==> config.mk <==
export PLATFORM = ihp-sg13g2
export DESIGN_NAME = ucsbece154b_mem_arbiter
export DESIGN_NICKNAME = d
export VERILOG_FILES = /design/src/rtl/ucsbece154b_mem_arbiter_pkg.sv /design/src/rtl/ucsbece154b_mem_arbiter_rr_arbiter2.sv /design/src/rtl/ucsbece154b_mem_arbiter.sv
export SDC_FILE = /design/constraint.sdc
export NUM_CORES = 1
export LEC_CHECK = 0
export BUFFER_PORTS_ARGS = -buffer_cell sg13g2_buf_2
export CELL_PAD_IN_SITES_DETAIL_PLACEMENT = 0
export CELL_PAD_IN_SITES_GLOBAL_PLACEMENT = 2
export CORE_MARGIN = 20
export CORE_UTILIZATION = 33
export DETAILED_ROUTE_END_ITERATION = 12
export GPL_TIMING_DRIVEN = 0
export PLACE_DENSITY = 0.89
export SETUP_SLACK_MARGIN = 0.5
export SYNTH_ARGS = -nofsm -noshare
export SYNTH_HDL_FRONTEND = slang
export SYNTH_HIERARCHICAL = 1
export SYNTH_SLANG_ARGS = --single-unit
==> constraint.sdc <==
create_clock -name clk -period 1.75 [get_ports clk]
set_input_delay 0.4375 -clock clk [delete_from_list [all_inputs] [get_ports clk]]
set_output_delay 0.4375 -clock clk [all_outputs]
set_load 0.02 [all_outputs]
==> src/rtl/ucsbece154b_mem_arbiter_pkg.sv <==
// ---------------------------------------------------------------------------
// ucsbece154b_mem_arbiter_pkg
//   Shared definitions for the backing-memory arbiter:
//     - arb_state_t : arbiter FSM states (ARB_IDLE, ARB_I, ARB_D)
//     - GNT_I/GNT_D : grant encoding; also the bit position of each side in
//                     the 2-bit request/grant vectors
//     - rr_pick     : round-robin choice between the two requesters
// ---------------------------------------------------------------------------
package ucsbece154b_mem_arbiter_pkg;

   typedef enum logic [1:0] {
      ARB_IDLE = 2'd0,
      ARB_I    = 2'd1,
      ARB_D    = 2'd2
   } arb_state_t;

   localparam logic GNT_I = 1'b0;
   localparam logic GNT_D = 1'b1;

   // One-hot grant for req = {d, i}. On a tie the side that did not win
   // last time gets the grant.
   function automatic logic [1:0] rr_pick(input logic [1:0] req,
                                          input logic       last_grant);
      logic [1:0] g;
      g = 2'b00;
      case (req)
         2'b01:   g = 2'b01;
         2'b10:   g = 2'b10;
         2'b11:   g = (last_grant == GNT_D) ? 2'b01 : 2'b10;
         default: g = 2'b00;
      endcase
      return g;
   endfunction

endpackage

==> src/rtl/ucsbece154b_mem_arbiter_rr_arbiter2.sv <==
// ---------------------------------------------------------------------------
// ucsbece154b_rr_arbiter2
//   Two-requester round-robin picker. Holds last_grant, which resets to D so
//   that the icache side wins the first tie after reset.
//
// Ports:
//   clk     in   clock
//   reset   in   synchronous, active-high reset
//   req     in   [1:0] requests, bit GNT_I = icache, bit GNT_D = data
//   gnt_en  in   grant may be issued this cycle
//   gnt     out  [1:0] one-hot grant (combinational), zero when !gnt_en
// ---------------------------------------------------------------------------
module ucsbece154b_rr_arbiter2
   import ucsbece154b_mem_arbiter_pkg::*;
(
   input  logic       clk,
   input  logic       reset,
   input  logic [1:0] req,
   input  logic       gnt_en,
   output logic [1:0] gnt
);

   logic last_grant;

   assign gnt = gnt_en ? rr_pick(req, last_grant) : 2'b00;

   always_ff @(posedge clk) begin
      if (reset) begin
         last_grant <= GNT_D;
      end else if (|gnt) begin
         last_grant <= gnt[GNT_D] ? GNT_D : GNT_I;
      end
   end

endmodule

==> src/rtl/ucsbece154b_mem_arbiter.sv <==
// ---------------------------------------------------------------------------
// ucsbece154b_mem_arbiter
//   Shares the single backing-memory port between the icache refill path
//   (BLOCK_WORDS-word bursts) and the data path (single-word reads/writes).
//   Round-robin on simultaneous requests; a transaction is never interleaved
//   with another. All outputs are registered and reset to zero.
//
//   Optional build macro ARB_CRITICAL_WORD_FIRST_EN: when defined, a refill
//   burst starts at the missed word and wraps within the block; otherwise it
//   always starts at word 0.
//
// Parameters:
//   BLOCK_WORDS  words per icache block (power of 2, 2..16)
//   ADDR_W       byte-address width
//
// Ports:
//   clk, reset                 clock, synchronous active-high reset
//   i_req_i, i_addr_i          icache refill request / miss byte address
//   i_valid_o, i_data_o        one-cycle refill word strobe and data
//   i_last_o                   final word of a burst
//   d_req_i, d_we_i            data request, 1 = write
//   d_addr_i, d_wdata_i        word-aligned address, write data
//   d_rdata_o, d_done_o        read data, one-cycle completion strobe
//   mem_req_o, mem_we_o        memory request (held until ack), write enable
//   mem_addr_o, mem_wdata_o    word-aligned address, write data
//   mem_ack_i, mem_rdata_i     access complete, read data
// ---------------------------------------------------------------------------
module ucsbece154b_mem_arbiter
   import ucsbece154b_mem_arbiter_pkg::*;
#(
   parameter int BLOCK_WORDS = 4,
   parameter int ADDR_W      = 32
)(
   input  logic              clk,
   input  logic              reset,
   input  logic              i_req_i,
   input  logic [ADDR_W-1:0] i_addr_i,
   output logic              i_valid_o,
   output logic [31:0]       i_data_o,
   output logic              i_last_o,
   input  logic              d_req_i,
   input  logic              d_we_i,
   input  logic [ADDR_W-1:0] d_addr_i,
   input  logic [31:0]       d_wdata_i,
   output logic [31:0]       d_rdata_o,
   output logic              d_done_o,
   output logic              mem_req_o,
   output logic              mem_we_o,
   output logic [ADDR_W-1:0] mem_addr_o,
   output logic [31:0]       mem_wdata_o,
   input  logic              mem_ack_i,
   input  logic [31:0]       mem_rdata_i
);

   localparam int             OFF      = $clog2(BLOCK_WORDS);
   localparam logic [OFF-1:0] LAST_CNT = OFF'(BLOCK_WORDS - 1);

   arb_state_t            state;
   logic [OFF-1:0]        idx;        // word index within the block
   logic [OFF-1:0]        idx_next;
   logic [OFF-1:0]        cnt;        // words already delivered
   logic [OFF-1:0]        start_idx;
   logic [ADDR_W-OFF-3:0] i_base;     // block address latched at grant
   logic [1:0]            gnt;
   logic                  unused_addr_bits;

`ifdef ARB_CRITICAL_WORD_FIRST_EN
   assign start_idx = i_addr_i[OFF+1:2];
`else
   assign start_idx = '0;
`endif

   // Byte offset bits never reach the memory address; word-select bits only
   // do so in the critical-word-first build.
   assign unused_addr_bits = ^i_addr_i[OFF+1:0];

   // Power-of-2 block size: the natural wrap of idx is the modulo.
   assign idx_next = idx + OFF'(1);

   ucsbece154b_rr_arbiter2 u_rr (
      .clk    (clk),
      .reset  (reset),
      .req    ({d_req_i, i_req_i}),
      .gnt_en (state == ARB_IDLE),
      .gnt    (gnt)
   );

   always_ff @(posedge clk) begin
      if (reset) begin
         state       <= ARB_IDLE;
         idx         <= '0;
         cnt         <= '0;
         i_base      <= '0;
         i_valid_o   <= 1'b0;
         i_data_o    <= '0;
         i_last_o    <= 1'b0;
         d_rdata_o   <= '0;
         d_done_o    <= 1'b0;
         mem_req_o   <= 1'b0;
         mem_we_o    <= 1'b0;
         mem_addr_o  <= '0;
         mem_wdata_o <= '0;
      end else begin
         // Strobes are single-cycle unless re-raised below.
         i_valid_o <= 1'b0;
         i_last_o  <= 1'b0;
         d_done_o  <= 1'b0;

         case (state)
            ARB_IDLE: begin
               if (gnt[GNT_I]) begin
                  state      <= ARB_I;
                  i_base     <= i_addr_i[ADDR_W-1:OFF+2];
                  idx        <= start_idx;
                  cnt        <= '0;
                  mem_req_o  <= 1'b1;
                  mem_we_o   <= 1'b0;
                  mem_addr_o <= {i_addr_i[ADDR_W-1:OFF+2], start_idx, 2'b00};
               end else if (gnt[GNT_D]) begin
                  state       <= ARB_D;
                  mem_req_o   <= 1'b1;
                  mem_we_o    <= d_we_i;
                  mem_addr_o  <= d_addr_i;
                  mem_wdata_o <= d_wdata_i;
               end
            end

            ARB_I: begin
               if (mem_req_o && mem_ack_i) begin
                  i_valid_o <= 1'b1;
                  i_data_o  <= mem_rdata_i;
                  if (cnt == LAST_CNT) begin
                     i_last_o  <= 1'b1;
                     mem_req_o <= 1'b0;
                     state     <= ARB_IDLE;
                  end else begin
                     // Keep mem_req_o high so the next word follows back-to-back.
                     cnt        <= cnt + OFF'(1);
                     idx        <= idx_next;
                     mem_addr_o <= {i_base, idx_next, 2'b00};
                  end
               end
            end

            ARB_D: begin
               if (mem_req_o && mem_ack_i) begin
                  d_done_o  <= 1'b1;
                  mem_req_o <= 1'b0;
                  state     <= ARB_IDLE;
                  if (!mem_we_o) begin
                     d_rdata_o <= mem_rdata_i;
                  end
               end
            end

            default: begin
               state     <= ARB_IDLE;
               mem_req_o <= 1'b0;
            end
         endcase
      end
   end

endmodule
# Yosys cells after proc, flatten, opt, wreduce, memory -nomap -nowiden
# Cells that the tools add are included.
# W data, S select, Z words.
word_totals:
  reg_bits: 168
  input_bits: 134
  output_inout_bits: 133
  word_cells: 81
classes:
  n_addsub: 2
  eq_ne: 12
  muxes: 32
  bitwise: 5
  reduce_logical: 16
ops:
  columns: ["op", "n"]
  rows:
  - ["$mux W32", 4]
  - ["$pmux W32 S2", 1]
  - ["$mux W2", 12]
  - ["$pmux W2 S3", 2]
  - ["$reduce_and A4 Y1", 3]
  - ["$mux W1", 10]
  - ["$ne A2 B2 Y1 const B", 5]
  - ["$eq A2 B2 Y1 const B", 4]
  - ["$pmux W2 S2", 2]
  - ["$reduce_and A2 Y1", 3]
  - ["$reduce_and A3 Y1", 2]
  - ["$reduce_or A2 Y1", 3]
  - ["$not A1 Y1", 5]
  - ["$add A2 B1 Y2 const B", 2]
  - ["$eq A2 B1 Y1 const B", 2]
  - ["$reduce_bool A2 Y1", 2]
  - ["$ne A3 B3 Y1 const B", 1]
  - ["$pmux W1 S3", 1]
  - ["$reduce_or A3 Y1", 1]
  - ["$logic_not A2 Y1", 1]
  - ["$logic_and A1 B1 Y1", 1]

# Longest topological paths before layout
# Gate-level depths: netlist of the first run.
logic_depth:
  depth_word: 6
  depth_mapped: 10

# By module
# Netlist of the first run, hierarchy kept.
by_module_without_submodules:
  columns: ["mod", "instances", "cells_per_inst", "area_each_um2", "seq_area_each_um2"]
  rows:
  - ["ucsbece154b_mem_arbiter", 1, 856, 14270.2, 8181.1]
  - ["ucsbece154b_rr_arbiter2", 1, 10, 128.8, 49.0]

# Least setup slack after synthesis of the first run
# No wires, ideal clock.
synth_path:
  path_type: "input-to-reg"
  from: "input port i_req_i"
  to: "register mem_wdata_o[19]"
  setup_ns: 0.126
  arrival_time_ns: 1.192
  slack_ns: 0.432
  path_stages: 8
  n_path_buf: 3
  cell_sequence: "nand2_1 -> a21oi_1 -> buf_2 -> nand3b_1 -> buf_1 -> buf_1 -> nand2_1 -> a21oi_1"
synth_between:
  elab_chain_cells: 5
  elab_cells_between_ends: 7
  classes_between: "3 x eq/ne; 2 x mux; 1 x bitwise; 1 x reduce/logical"
synth_lines:
  columns: ["item", "line_no", "text"]
  rows:
  - ["start: declaration", "ucsbece154b_mem_arbiter.sv:36", "input logic i_req_i,"]
  - ["$eq A2 B2 Y1 / $eq A2 B1 Y1 (equally long branches)", "ucsbece154b_mem_arbiter_pkg.sv:26", "case (req)"]
  - ["$pmux W2 S3 (*)", "ucsbece154b_mem_arbiter_pkg.sv:26", null]
  - ["$mux W2 (*)", "ucsbece154b_mem_arbiter_rr_arbiter2.sv:25", "assign gnt = gnt_en ? rr_pick(req, last_grant) : 2'b00;"]
  - ["named net gnt[0]", "ucsbece154b_mem_arbiter.sv:64", "logic [1:0] gnt;"]
  - ["$not A1 Y1 (no source line) (*)", null, null]
  - ["$reduce_and A3 Y1 (no source line) (*)", null, null]
  - ["end signal: assignment", "ucsbece154b_mem_arbiter.sv:124", "mem_wdata_o <= d_wdata_i;"]
  - ["end: declaration", "ucsbece154b_mem_arbiter.sv:50", "output logic [31:0] mem_wdata_o,"]
# Mark *: on every way through the listed nets, which the timed path passes. The rest lies on a longest branch.
# A chain may end at the register's enable or synchronous reset.

# Worst setup path after layout of the first run
layout_path:
  from: "register state[1]"
  to: "register i_base[12]"
layout_between:
  elab_chain_cells: 3
layout_lines:
  columns: ["item", "line_no", "text"]
  rows:
  - ["start: declaration", "ucsbece154b_mem_arbiter.sv:58", "arb_state_t state;"]
  - ["start signal: assignment", "ucsbece154b_mem_arbiter.sv:90", "state <= ARB_IDLE;"]
  - ["start signal: assignment", "ucsbece154b_mem_arbiter.sv:112", "state <= ARB_I;"]
  - ["start signal: assignment", "ucsbece154b_mem_arbiter.sv:120", "state <= ARB_D;"]
  - ["$logic_not A2 Y1", "ucsbece154b_mem_arbiter.sv:84", ".gnt_en (state == ARB_IDLE),"]
  - ["$mux W2", "ucsbece154b_mem_arbiter_rr_arbiter2.sv:25", null]
  - ["named net gnt[0]", "ucsbece154b_mem_arbiter.sv:64", null]
  - ["$reduce_and A2 Y1 (no source line)", null, null]
  - ["end signal: assignment", "ucsbece154b_mem_arbiter.sv:113", "i_base <= i_addr_i[ADDR_W-1:OFF+2];"]
  - ["end: declaration", "ucsbece154b_mem_arbiter.sv:63", "logic [ADDR_W-OFF-3:0] i_base;"]
# The timed path passes the listed nets, and every way through them passes these cells.

==> metrics.md, run 1 <==
| Metric | Value |
|---|---|
| Boundary Pins | `267` |
| Critical setup path kind | `flop to flop` |
| Slowest stage cell, crit path | `dfrbpq_2` |
| Tap cell count | `0` |
| Initial antenna violation count | `0` |
| Min Hold Slack | `235 ps` |
| Max Freq | `708 MHz` |
| Fin crit share | `0.808` |
| Primary FF master, synth | `dfrbpq_1` |
| TritonCTS Buffers | `49` |
| Starting Density | `0.339` |
| WP data arrival | `1650 ps` |
| Dpl cells | `1368` |
| Worst Setup SP | `state[1]$_SDFFE_PP0P_` |
| DP Worst Slack | `-217 ps` |
| Wire length on Metal3 | `between 15 and 20 mm` |
| CP Cell Sequence | `buf_8 > nor2_2 > nand2_2 > a21oi_2 > buf_8 > buf_16 > buf_1 > nand2_2 > buf_8 > buf_8 > buf_1 > nand2_1 > a21oi_1` |
| Port buffer count | `around 260` |
| Drt pass-1 iters | `5` |
| Max-slew violation count | `0` |
| Hold_buf cts | `0` |
| # nets final | `1605` |
| First-pass GRT wire length | `62.6 mm` |
| Clock Latency Late Sink | `370 ps` |
| Violated checks | `fanout limit` |
| Syn Std Cell Area | `14400 µm²` |
| Full die area | `61900 µm²` |
| Clock Sinks | `roughly 170` |
| Final core occ | `0.542` |
| Routed vias/inst | `around 5.3` |
| Reg2Reg Setup Slack | `340 ps` |
| Worst-path clk slew | `about 30 ps` |
| Final Hold Viols | `0` |
| Vias in the first global route | `around 8400` |
| Worst reg2reg path depth | `13` |
| Metal2 WL | `22.5 mm` |
| Wirelength per Cell | `around 29 µm` |
| DRC errors left | `0` |
| Worst VDD drop | `between 0.007 and 0.008 V` |
| Total power draw | `11.9 mW` |
| Min-Delay Path Class | `primary input to flop` |
| Max_slew headroom | `0.887` |
| Layout Skew | `5.45 ps` |
| Run status | `complete, but fails checks` |
| Power Density | `515 nW/µm²` |
| Synthesis-to-finish area growth | `60.1%` |
| PnR worst setup slack | `337 ps` |
| Non-filler cells, final | `1477` |
| Maxcap violations | `0` |
| CTS H-Tree Depth | `5` |
| GP Congestion | `0.562` |
| Max-fanout violation count | `1` |
| Global Route Usage Sum | `0.0896` |
| Core Rows | `54` |
| RSZ-0062 raised after global routing | `yes` |
| Remaining antenna violation count | `0` |
| CTS Root Cell | `buf_8` |
| Area leader, netlist | `dfrbpq_1` |
| CP startpoint kind | `flop` |
| CP required | `between 1500 and 2000 ps` |
| Tmin final | `1410 ps` |
| GRT Residual Overflow | `0` |
| Initial DRC count | `378` |
| Synth Instances | `between 800 and 900` |
| Routed via count | `7850` |
| CP Capture Type | `flop` |
| Yosys Warn Count | `4` |
| Hold path cells | `3` |
| Crit path largest cell delay | `~180 ps` |
| Worst R2R Start | `state[1]$_SDFFE_PP0P_` |
| CTS tree | `done` |
| CP most frequent cell | `buf_8` |
| Die Width | `249 µm` |
| Worst reg2reg path endpoint | `i_base[12]$_SDFFE_PP0P_` |
| Worst setup path end | `i_base[12]$_SDFFE_PP0P_` |
| Synth cell types | `27` |
| Clock buffer depth | `3` |
| Fillers | `2384` |
| Share of cells above drive strength 1 | `0.406` |
| Top post-synthesis cells by area | `dfrbpq_1 (57%), nand2_1 (11%), a21oi_1 (10%), nand2b_1 (4.1%), a221oi_1 (3.0%)` |
| Yosys top cell area share | `0.572` |
| WL Metal4 | `787 µm` |
| Final number of setup-violating endpoints | `0` |
| Static Leak | `1400 nW` |
| CP max FO | `8` |
| Largest net degree at the start of global routing | `17` |
| Post-DP HPWL | `33.3 mm` |
| Core area | `42500 µm²` |
| Avg Inst Size Synth | `16.6 µm²` |
| Chip Height | `around 250 µm` |
| Top Layer Used | `Metal4` |
| Number of synthesized register bits | `168` |
| Final wirelength | `42.6 mm` |
| Post-synthesis sequential area ratio | `0.572` |
| Worst-Margin Slew | `about 280 ps` |
| Ant diodes | `0` |
[where the power goes]
group	internal, mW	switching [mW]
Clock	2.72	1.32
Combinational	1.15	1.01
Sequential	5.57	0.103
Total	9.45	2.43
[registers in the layout, summed over array words and instances, names as in the netlist, 2 cells and up]
signal	cells
mem_wdata_o	32
idx	2
i_base	28
d_rdata_o	32
cnt	2
mem_addr_o	32
state	2
i_data_o	32
[worst min path at each step]
stage	start	end	slack, ps
global route	d_wdata_i[3]	mem_wdata_o[3]$_SDFFE_PP0P_	200
finish	d_wdata_i[31]	mem_wdata_o[31]$_SDFFE_PP0P_	240
detailed placement	mem_wdata_o[0]$_SDFFE_PP0P_	mem_wdata_o[0]$_SDFFE_PP0P_	290
floorplan	i_base[0]$_SDFFE_PP0P_	i_base[0]$_SDFFE_PP0P_	280
global placement	i_data_o[13]$_SDFFE_PP0P_	i_data_o[13]$_SDFFE_PP0P_	280
CTS	d_wdata_i[31]	mem_wdata_o[31]$_SDFFE_PP0P_	210
[stage by stage]
step	cell area [µm²]	TNS (ps)
after CTS	22200	0
after global routing	23100	0
after detailed placement	18600	-10170
after floorplan	15600	0
after global placement	18000	0
final	23100	0
[Yosys cell counts (2+ instances only)]
cell and number:
a21o_1 2, a21oi_1 164, o21ai_1 32, nor2_1 3, dfrbpq_1 168, nor3_1 7, nand4_1 29, inv_1 7
and2_1 3, nor4_1 2, buf_1 45, tiehi 2, nand3b_1 4, buf_8 4, nand2_1 223, nand3_1 8
buf_2 28, buf_4 4, or4_1 2, nor2b_1 29, a221oi_1 30, nand2b_1 65
[repair_timing]
item,in CTS,in global routing
pin swaps,82,85
endpoints found under the hold margin,0,0
setup buffers,41,11
gates resized for setup,276,124
setup endpoints to repair,162,155
[logic make-up after synthesis]
family	after synthesis	share of synthesized area
and+or+nand+nor	378	0.217
AOI/OAI and AO/OA	229	0.156
DFF	168	0.572
buffers and inverters	88	0.0536
other	2	0.00101
xor gates and xnor gates	1	0.00101
[metal layers]
metal / track usage / up-vias
Metal1: - / 4140
Metal2: 0.219 / 3582
Metal3: 0.147 / 128
Metal4: 0 / 0
Metal5: 0 / -
[layout make-up]
| cell class | instances | area (µm²) | area share |
|---|---|---|---|
| buffer | 81 | 1270 | 0.0552 |
| inverter | 7 | 41.7 | 0.00181 |
| clock inverter | 8 | 43.5 | 0.00189 |
| multi-input combinational | 608 | 6050 | 0.263 |
| tie | 168 | 1220 | 0.0529 |
| sequential | 168 | 8230 | 0.357 |
| clock buffer | 49 | 1500 | 0.0652 |
| timing repair buffer | 388 | 4690 | 0.203 |
[worst max-delay path, delay by kind of cell (launching register included)]
family / cells / cell delay, ps
AOI/OAI and AO/OA: 2 / 160
buffers and inverters: 7 / 600
DFF: 1 / 180
and+or+nand+nor: 4 / 320
[layout by cell type, fill, tap and decap left out, types with 3 or more instances in the layout]
cell / n
a21oi_1: 101
a21oi_2: 63
a221oi_1: 30
buf_1: 76
buf_16: 39
buf_2: 291
buf_4: 15
buf_8: 97
dfrbpq_1: 166
inv_1: 13
nand2_1: 138
nand2_2: 85
nand2b_1: 65
nand3_1: 8
nand3b_1: 4
nand4_1: 29
nor2_1: 3
nor2b_1: 29
nor3_1: 6
o21ai_1: 32
tiehi: 168
(Power assumes the default switching activity.)
==> run 2: changes to the inputs <==
ABC_AREA = 1   (was not set)
CORE_UTILIZATION = 30   (was 33)
PLACE_DENSITY = 0.87   (was 0.89)
clock period = 1.2 ns   (was 1.75 ns; I/O delays follow)
==> metrics.md, run 2 <==
| Metric | Value |
|---|---|
| Boundary Pins | `267 (unchanged)` |
| Global Route Usage Sum | `0.0856 (-0.00395)` |
| First-pass GRT wire length | `66.0 mm (+5.5%)` |
| CP startpoint kind | `flop` |
| Most common cell after layout, fill and taps aside | `buf_8` |
| Routed via count | `8311 (+5.9%)` |
| Hold path cells | `3 (unchanged)` |
| Commonest cells after routing, fill and taps aside | `buf_8 (211), tiehi (168), buf_1 (158), buf_2 (157), inv_1 (133)` |
| Avg Inst Size Synth | `15.5 µm² (-6.8%)` |
| Hold_buf cts | `0 (unchanged)` |
| Fin crit share | `1.23 (+0.424)` |
| WL Metal4 | `492 µm (-37%)` |
| Yosys top cell area share | `0.556 (-0.0153)` |
| Reg power frac | `0.410 (-0.068)` |
| Gate power share | `0.323 (+0.141)` |
| CTS H-Tree Depth | `5 (unchanged)` |
| Primary FF master, synth | `dfrbpq_1` |
| Tmin final | `1480 ps (+64.2 ps)` |
| Register area | `8470 µm² (+2.8%)` |
| Yosys Warn Count | `4 (unchanged)` |
| Max-slew violation count | `0 (unchanged)` |
| Remaining antenna violation count | `0 (unchanged)` |
| Post-synthesis sequential area ratio | `0.556 (-0.0153)` |
| Max_slew headroom | `0.893 (+0.00665)` |
| Max-fanout violation count | `1 (unchanged)` |
| Syn Std Cell Area | `14800 µm² (+2.7%)` |
| Tap cell count | `0 (unchanged)` |
| CP max FO | `4 (-4)` |
| Clock Latency Late Sink | `380 ps (about the same)` |
| TritonCTS Buffers | `49 (unchanged)` |
| Post-synth top cells | `dfrbpq_1 (168), a21oi_1 (130), inv_1 (129)` |
| WP data arrival | `1740 ps (+90 ps)` |
| RSZ-0062 raised after global routing | `yes` |
| Switching pwr | `5.17 mW (+110%)` |
| GRT Residual Overflow | `0 (unchanged)` |
| Run status | `complete, but fails checks` |
| Worst VDD drop | `0.00971 V (+26%)` |
| CP Capture Type | `flop` |
| Min-Delay Path Class | `primary input to flop` |
| Internal power | `17.2 mW (+82%)` |
| Port buffer count | `262 (unchanged)` |
| Most common cell in the synthesized netlist | `dfrbpq_1` |
| Static Leak | `1640 nW (+18%)` |
| Min Hold Slack | `93.4 ps (-142 ps)` |
| Clock Sinks | `168 (unchanged)` |
| Core area | `48600 µm² (+14%)` |
| Worst Hold Path EP | `i_data_o[18]$_SDFFE_PP0P_` |
| Hold Startpoint | `mem_rdata_i[18]` |
| Final wirelength | `46.7 mm (+9.4%)` |
| Full die area | `68700 µm² (+11%)` |
| Top post-synthesis cells by area | `dfrbpq_1 (56%), a21oi_1 (8.0%), o21ai_1 (7.5%), nand2_1 (4.9%), nor2_1 (4.9%)` |
| Switching Share | `0.231 (+0.0263)` |
| Violated checks | `fanout limit, setup timing` |
| Clock power share | `0.267 (-0.074)` |
| GP Congestion | `0.574 (+2.1%)` |
| Initial antenna violation count | `0 (unchanged)` |
| Largest net degree at the start of global routing | `17 (unchanged)` |
| Worst R2R Start | `state[1]$_SDFFE_PP0P_` |
| Routed vias/inst | `4.97 (-6.5%)` |
| Clock buffer depth | `3 (unchanged)` |
| Drt pass-1 iters | `4 (-1)` |
| CTS tree | `done` |
| Final Hold Viols | `0 (unchanged)` |
| Synth Instances | `955 (+10%)` |
| Layout Skew | `6.69 ps (+1.24 ps)` |
| Critical setup path kind | `flop to flop` |
| Wire length on Metal3 | `19.8 mm (+2.7%)` |
| Max Freq | `677 MHz (-4.3%)` |
| Fillers | `2573 (+7.9%)` |
| Synth cell types | `25 (-7.4%)` |
| Worst-path clk slew | `30 ps (about the same)` |
| DRC errors left | `0 (unchanged)` |
| Starting Density | `0.304 (-0.0343)` |
| Initial DRC count | `362 (-4.2%)` |
| Share of cells above drive strength 1 | `0.435 (+0.0283)` |
| Power Density | `816 nW/µm² (+58%)` |
| Worst reg2reg path depth | `18 (+5)` |
| Worst reg2reg path endpoint | `u_rr/last_grant$_SDFFE_PP1P_` |
| Final number of setup-violating endpoints | `126 (+126)` |
| Wirelength per Cell | `27.9 µm (-3.4%)` |
| Worst-Margin Slew | `267 ps (-16.7 ps)` |
| Ant diodes | `0 (unchanged)` |
| Core Rows | `58 (+7.4%)` |
| CP required | `1460 ps (-530 ps)` |
| CTS Root Cell | `buf_8` |
| Number of synthesized register bits | `168 (unchanged)` |
| DP Worst Slack | `-828 ps (-611 ps)` |
| Maxcap violations | `0 (unchanged)` |
| PnR worst setup slack | `-277 ps (-614 ps)` |
| Area leader, netlist | `dfrbpq_1` |
| Synthesis-to-finish area growth | `85.3%` |
| Vias in the first global route | `8670 (+3.1%)` |
| Chip Height | `262 µm (+5.3%)` |
| Reg2Reg Setup Slack | `-280 ps (-610 ps)` |
| Area of the multi-input gates | `5630 µm² (-7.0%)` |
| Die Width | `262 µm (+5.3%)` |
| # nets final | `1801 (+12%)` |
| Metal2 WL | `26.3 mm (+17%)` |
| Post-DP HPWL | `34.1 mm (+2.3%)` |
==> run 2: cell types whose count changed after synthesis, sizes merged, moves of 3 or more <==
cell    delta
a21oi     -33
a221oi    -30
buf        -9
inv      +125
nand2    -116
nand2b    -63
nand3b    +26
nand4     -28
nor2      +98
nor2b      +9
nor3      +27
nor4       -3
o21ai     +91
==> run 2: critical path, stage by stage (launching register included) <==
cell and delay, ps:
dfrbpq_1 180, buf_8 80, nor2_2 80, nand2_2 70, buf_1 70, buf_1 60
buf_1 60, buf_1 60, buf_1 70, buf_1 70, buf_2 80, buf_2 80
buf_1 60, buf_1 60, buf_1 60, buf_1 60, buf_1 60, nand3_1 50
nand2_2 40
==> run 2: worst max path at each step <==
stage	slack [ps]	endpoint	cells past startpoint	from
finish	-280	u_rr/last_grant$_SDFFE_PP1P_	18	state[1]$_SDFFE_PP0P_
global route	-370	u_rr/last_grant$_SDFFE_PP1P_	18	state[1]$_SDFFE_PP0P_
CTS	-170	mem_wdata_o[25]$_SDFFE_PP0P_	13	state[1]$_SDFFE_PP0P_
detailed placement	-830	mem_addr_o[15]$_SDFFE_PP0P_	11	reset
global placement	-290	mem_addr_o[23]$_SDFFE_PP0P_	11	state[1]$_SDFFE_PP0P_
floorplan	30	mem_addr_o[31]$_SDFFE_PP0P_	11	state[1]$_SDFFE_PP0P_
==> run 2: per-layer routing <==
metal / vias up / GRT usage / share of wire
Metal4: 0 / 0 / 0.011
Metal3: 104 / 0.136 / 0.43
Metal2: 3752 / 0.215 / 0.56
Metal5: - / 0 / 0
Metal1: 4455 / - / -
==> run 2: through the flow <==
step	cells	power [mW]	cell area, µm²	setup TNS (ps)	util
floorplan	1121	11.4	16500	0	-
global placement	1383	12.7	18800	-16440	0.388
detailed placement	1449	12.9	19300	-78860	0.398
CTS	1615	21.4	25300	-9210	0.520
global route	1673	23.2	27400	-33370	0.564
finish	1673	22.4	27400	-19500	0.564
==> run 2: kinds of logic after synthesis <==
logic type,count (synthesis),synth area share
buffers and inverters,204,0.101
DFF,168,0.556
other,2,0.000981
AOI/OAI and AO/OA,254,0.156
xor gates and xnor gates,1,0.000981
and+or+nand+nor,326,0.184
==> run 2: layout make-up <==
| cell class | count | area share |
|---|---|---|
| buffer | 72 | 0.0629 |
| clock buffer | 49 | 0.0549 |
| clock inverter | 8 | 0.00159 |
| inverter | 132 | 0.0281 |
| multi-input combinational | 581 | 0.205 |
| sequential | 168 | 0.309 |
| tie | 168 | 0.0445 |
| timing repair buffer | 495 | 0.294 |
==> run 2: power by group through the flow <==
stage	combinational [mW]	sequential [mW]	clock [mW]
6_report	7.23	9.19	5.97
2_1_floorplan	2.10	9.30	0
3_3_place_gp	3.68	8.99	0
4_1_cts	6.32	9.05	6.05
5_1_grt	7.70	9.23	6.31
3_5_place_dp	3.87	9.01	0
==> run 2: what timing repair did <==
action,CTS,global route
setup buffers,109,58
pin swaps,63,36
hold endpoints to repair,0,0
setup endpoints to repair,301,301
resized for setup,441,228
==> run 3: changes to the inputs <==
ABC_AREA = not set   (was 1)
PLACE_DENSITY = 0.86   (was 0.87)
==> metrics.md, run 3 (synthesized netlist as in run 1, its figures left out) <==
| Metric | Value |
|---|---|
| Run status | `complete, but fails checks` |
| Violated checks | `fanout limit, setup timing` |
| Core area | `47200 µm² (-3.0%)` |
| Drt pass-1 iters | `5 (+1)` |
| Final Hold Viols | `0 (unchanged)` |
| Global Route Usage Sum | `0.0884 (+0.00278)` |
| CP most frequent cell | `buf_8` |
| Layout Skew | `7.59 ps (+0.895 ps)` |
| Clock power share | `0.322 (+0.055)` |
| Reg power frac | `0.456 (+0.046)` |
| Tmin final | `1380 ps (-102 ps)` |
| CTS H-Tree Depth | `5 (unchanged)` |
| GP Congestion | `0.563 (-1.9%)` |
| CP max FO | `8 (+4)` |
| Fillers | `2419 (-6.0%)` |
| Max-fanout violation count | `1 (unchanged)` |
| Final setup TNS | `-13400 ps (+6100 ps)` |
| Starting Density | `0.305 (+0.00103)` |
| GRT Residual Overflow | `0 (unchanged)` |
| CP Cell Sequence | `buf_8 > nor2_2 > nand2_2 > a21oi_2 > buf_1 > inv_2 > nor4_2 > buf_8 > buf_8 > buf_16 > buf_16 > nand2_2 > a21oi_2` |
| Switching pwr | `3.80 mW (-26%)` |
| Register area | `8470 µm² (about the same)` |
| Switching Share | `0.206 (-0.0246)` |
| Routed vias/inst | `5.31 (+7.0%)` |
| Slowest stage cell, crit path | `dfrbpq_1` |
| Min Hold Slack | `95.4 ps (+1.96 ps)` |
| Routed via count | `8295 (-0.19%)` |
| Clock Sinks | `168 (unchanged)` |
| Hold_buf cts | `0 (unchanged)` |
| Tap cell count | `0 (unchanged)` |
| Reg2Reg Setup Slack | `-180 ps (+100 ps)` |
| CTS tree | `done` |
| DRC errors left | `0 (unchanged)` |
| Post-DP HPWL | `35.2 mm (+3.1%)` |
| Most common cell after layout, fill and taps aside | `buf_8` |
| Power Density | `670 nW/µm² (-18%)` |
| Synthesis-to-finish area growth | `91.1%` |
| CP startpoint kind | `flop` |
| Min-Delay Path Class | `primary input to flop` |
| Max Freq | `727 MHz (+7.4%)` |
| Critical setup path kind | `flop to flop` |
| Worst VDD drop | `0.0124 V (+28%)` |
| DP Worst Slack | `-625 ps (+203 ps)` |
| Final number of setup-violating endpoints | `154 (+22%)` |
| Largest net degree at the start of global routing | `17 (unchanged)` |
| Core Rows | `57 (-1.7%)` |
| Internal power | `14.6 mW (-15%)` |
| Area of the multi-input gates | `6480 µm² (+15%)` |
| Clock buffer depth | `3 (unchanged)` |
| Wirelength per Cell | `30.5 µm (+9.2%)` |
| Total power draw | `18.4 mW (-18%)` |
| Initial antenna violation count | `0 (unchanged)` |
| Worst-Margin Slew | `313 ps (+45.6 ps)` |
| Vias in the first global route | `8617 (-0.61%)` |
| TritonCTS Buffers | `49 (unchanged)` |
| Final wirelength | `47.6 mm (+1.9%)` |
| RSZ-0062 raised after global routing | `yes` |
| Initial DRC count | `319 (-12%)` |
| Max_slew headroom | `0.875 (-0.0182)` |
| Max-slew violation count | `0 (unchanged)` |
| Full die area | `67100 µm² (-2.3%)` |
| Commonest cells after routing, fill and taps aside | `buf_8 (237), tiehi (168), buf_2 (158), dfrbpq_2 (132), nand2_2 (129)` |
| PnR worst setup slack | `-175 ps (+102 ps)` |
| Die Width | `259 µm (-1.1%)` |
| Ant diodes | `0 (unchanged)` |
| Final core occ | `0.583 (+0.0194)` |
| First-pass GRT wire length | `65.8 mm (-0.32%)` |
| Maxcap violations | `0 (unchanged)` |
| Crit path largest cell delay | `180 ps (about the same)` |
| Boundary Pins | `267 (unchanged)` |
| CP Capture Type | `flop` |
| Static Leak | `1560 nW (-5.3%)` |
| Chip Height | `259 µm (-1.1%)` |
| Share of cells above drive strength 1 | `0.548 (+0.114)` |
| Port buffer count | `262 (unchanged)` |
| Clock Latency Late Sink | `370 ps (about the same)` |
| Fin crit share | `1.15 (-0.0850)` |
| CP delay by family, top | `buffers and inverters` |
| WP data arrival | `1620 ps (-120 ps)` |
| Remaining antenna violation count | `0 (unchanged)` |
| Gate power share | `0.222 (-0.101)` |
| Worst-path clk slew | `30 ps (about the same)` |
| CP Buf/Inv Count | `7 (-7)` |
| CTS Root Cell | `buf_8` |
| CP required | `1440 ps (-20 ps)` |
| # nets final | `1688 (-6.3%)` |
run 3: changes by cell type in the layout (fill, tap and decap cells not counted), moves of 28 or more:
cell / change
nand2b_1: +62
nand2_1: +31
buf_1: -30
nor2_1: -91
o21ai_1: -91
inv_1: -120
nand2_2: +85
a221oi_1: +30
nand4_1: +28
a21oi_2: +36
run 3: final cells by class:
| class | count | area share |
|---|---|---|
| Timing Repair Buffer | 471 | 0.290 |
| Clock buffer | 50 | 0.0549 |
| Buffer | 81 | 0.0647 |
| Multi-Input combinational cell | 608 | 0.236 |
| Sequential cell | 168 | 0.308 |
| Inverter | 7 | 0.00152 |
| Clock inverter | 8 | 0.00158 |
| Tie cell | 168 | 0.0443 |
run 3: layer usage:
layer | track usage | part of all wire | up-vias | wire length, µm
Metal4 | 0.000130 | 0.021 | 0 | 1010
Metal1 | - | - | 4306 | -
Metal5 | 0 | 0 | - | 0
Metal2 | 0.219 | 0.54 | 3852 | 25900
Metal3 | 0.142 | 0.43 | 137 | 20600
run 3: repair_timing:
| action | CTS | global route |
|---|---|---|
| endpoints found under the setup margin | 301 | 301 |
| setup buffers | 62 | 73 |
| pin swaps | 136 | 82 |
| gates resized for setup | 445 | 360 |
| hold endpoints to repair | 0 | 0 |
run 3: tightest hold or removal path, cell delays in order:
cell     delay, ps
buf_2           60
nand2_2         30
a21oi_1         40
run 3: per-stage QoR:
stage,std cells,instance area [µm²]
3_5_place_dp,1368,18900
4_1_cts,1488,24200
6_report,1561,27500
3_3_place_gp,1294,18400
2_1_floorplan,1032,16000
5_1_grt,1561,27500
run 3: worst paths after layout:
path / startpoint / to / cells after the start
setup reg to reg: state[1]$_SDFFE_PP0P_ / mem_wdata_o[13]$_SDFFE_PP0P_ / 13
hold reg to reg: i_base[21]$_SDFFE_PP0P_ / i_base[21]$_SDFFE_PP0P_ / 2
setup / recovery: state[1]$_SDFFE_PP0P_ / mem_wdata_o[13]$_SDFFE_PP0P_ / 13
hold / removal: d_wdata_i[25] / mem_wdata_o[25]$_SDFFE_PP0P_ / 3
run 3: power groups by stage:
| stage | registers [mW] | clock network [mW] | logic (mW) |
|---|---|---|---|
| after global routing | 8.43 | 6.29 | 4.33 |
| after global placement | 8.33 | 0 | 1.89 |
| after CTS | 8.30 | 6.02 | 3.47 |
| after floorplan | 8.47 | 0 | 0.988 |
| after detailed placement | 8.34 | 0 | 2.03 |
| final | 8.41 | 5.94 | 4.09 |
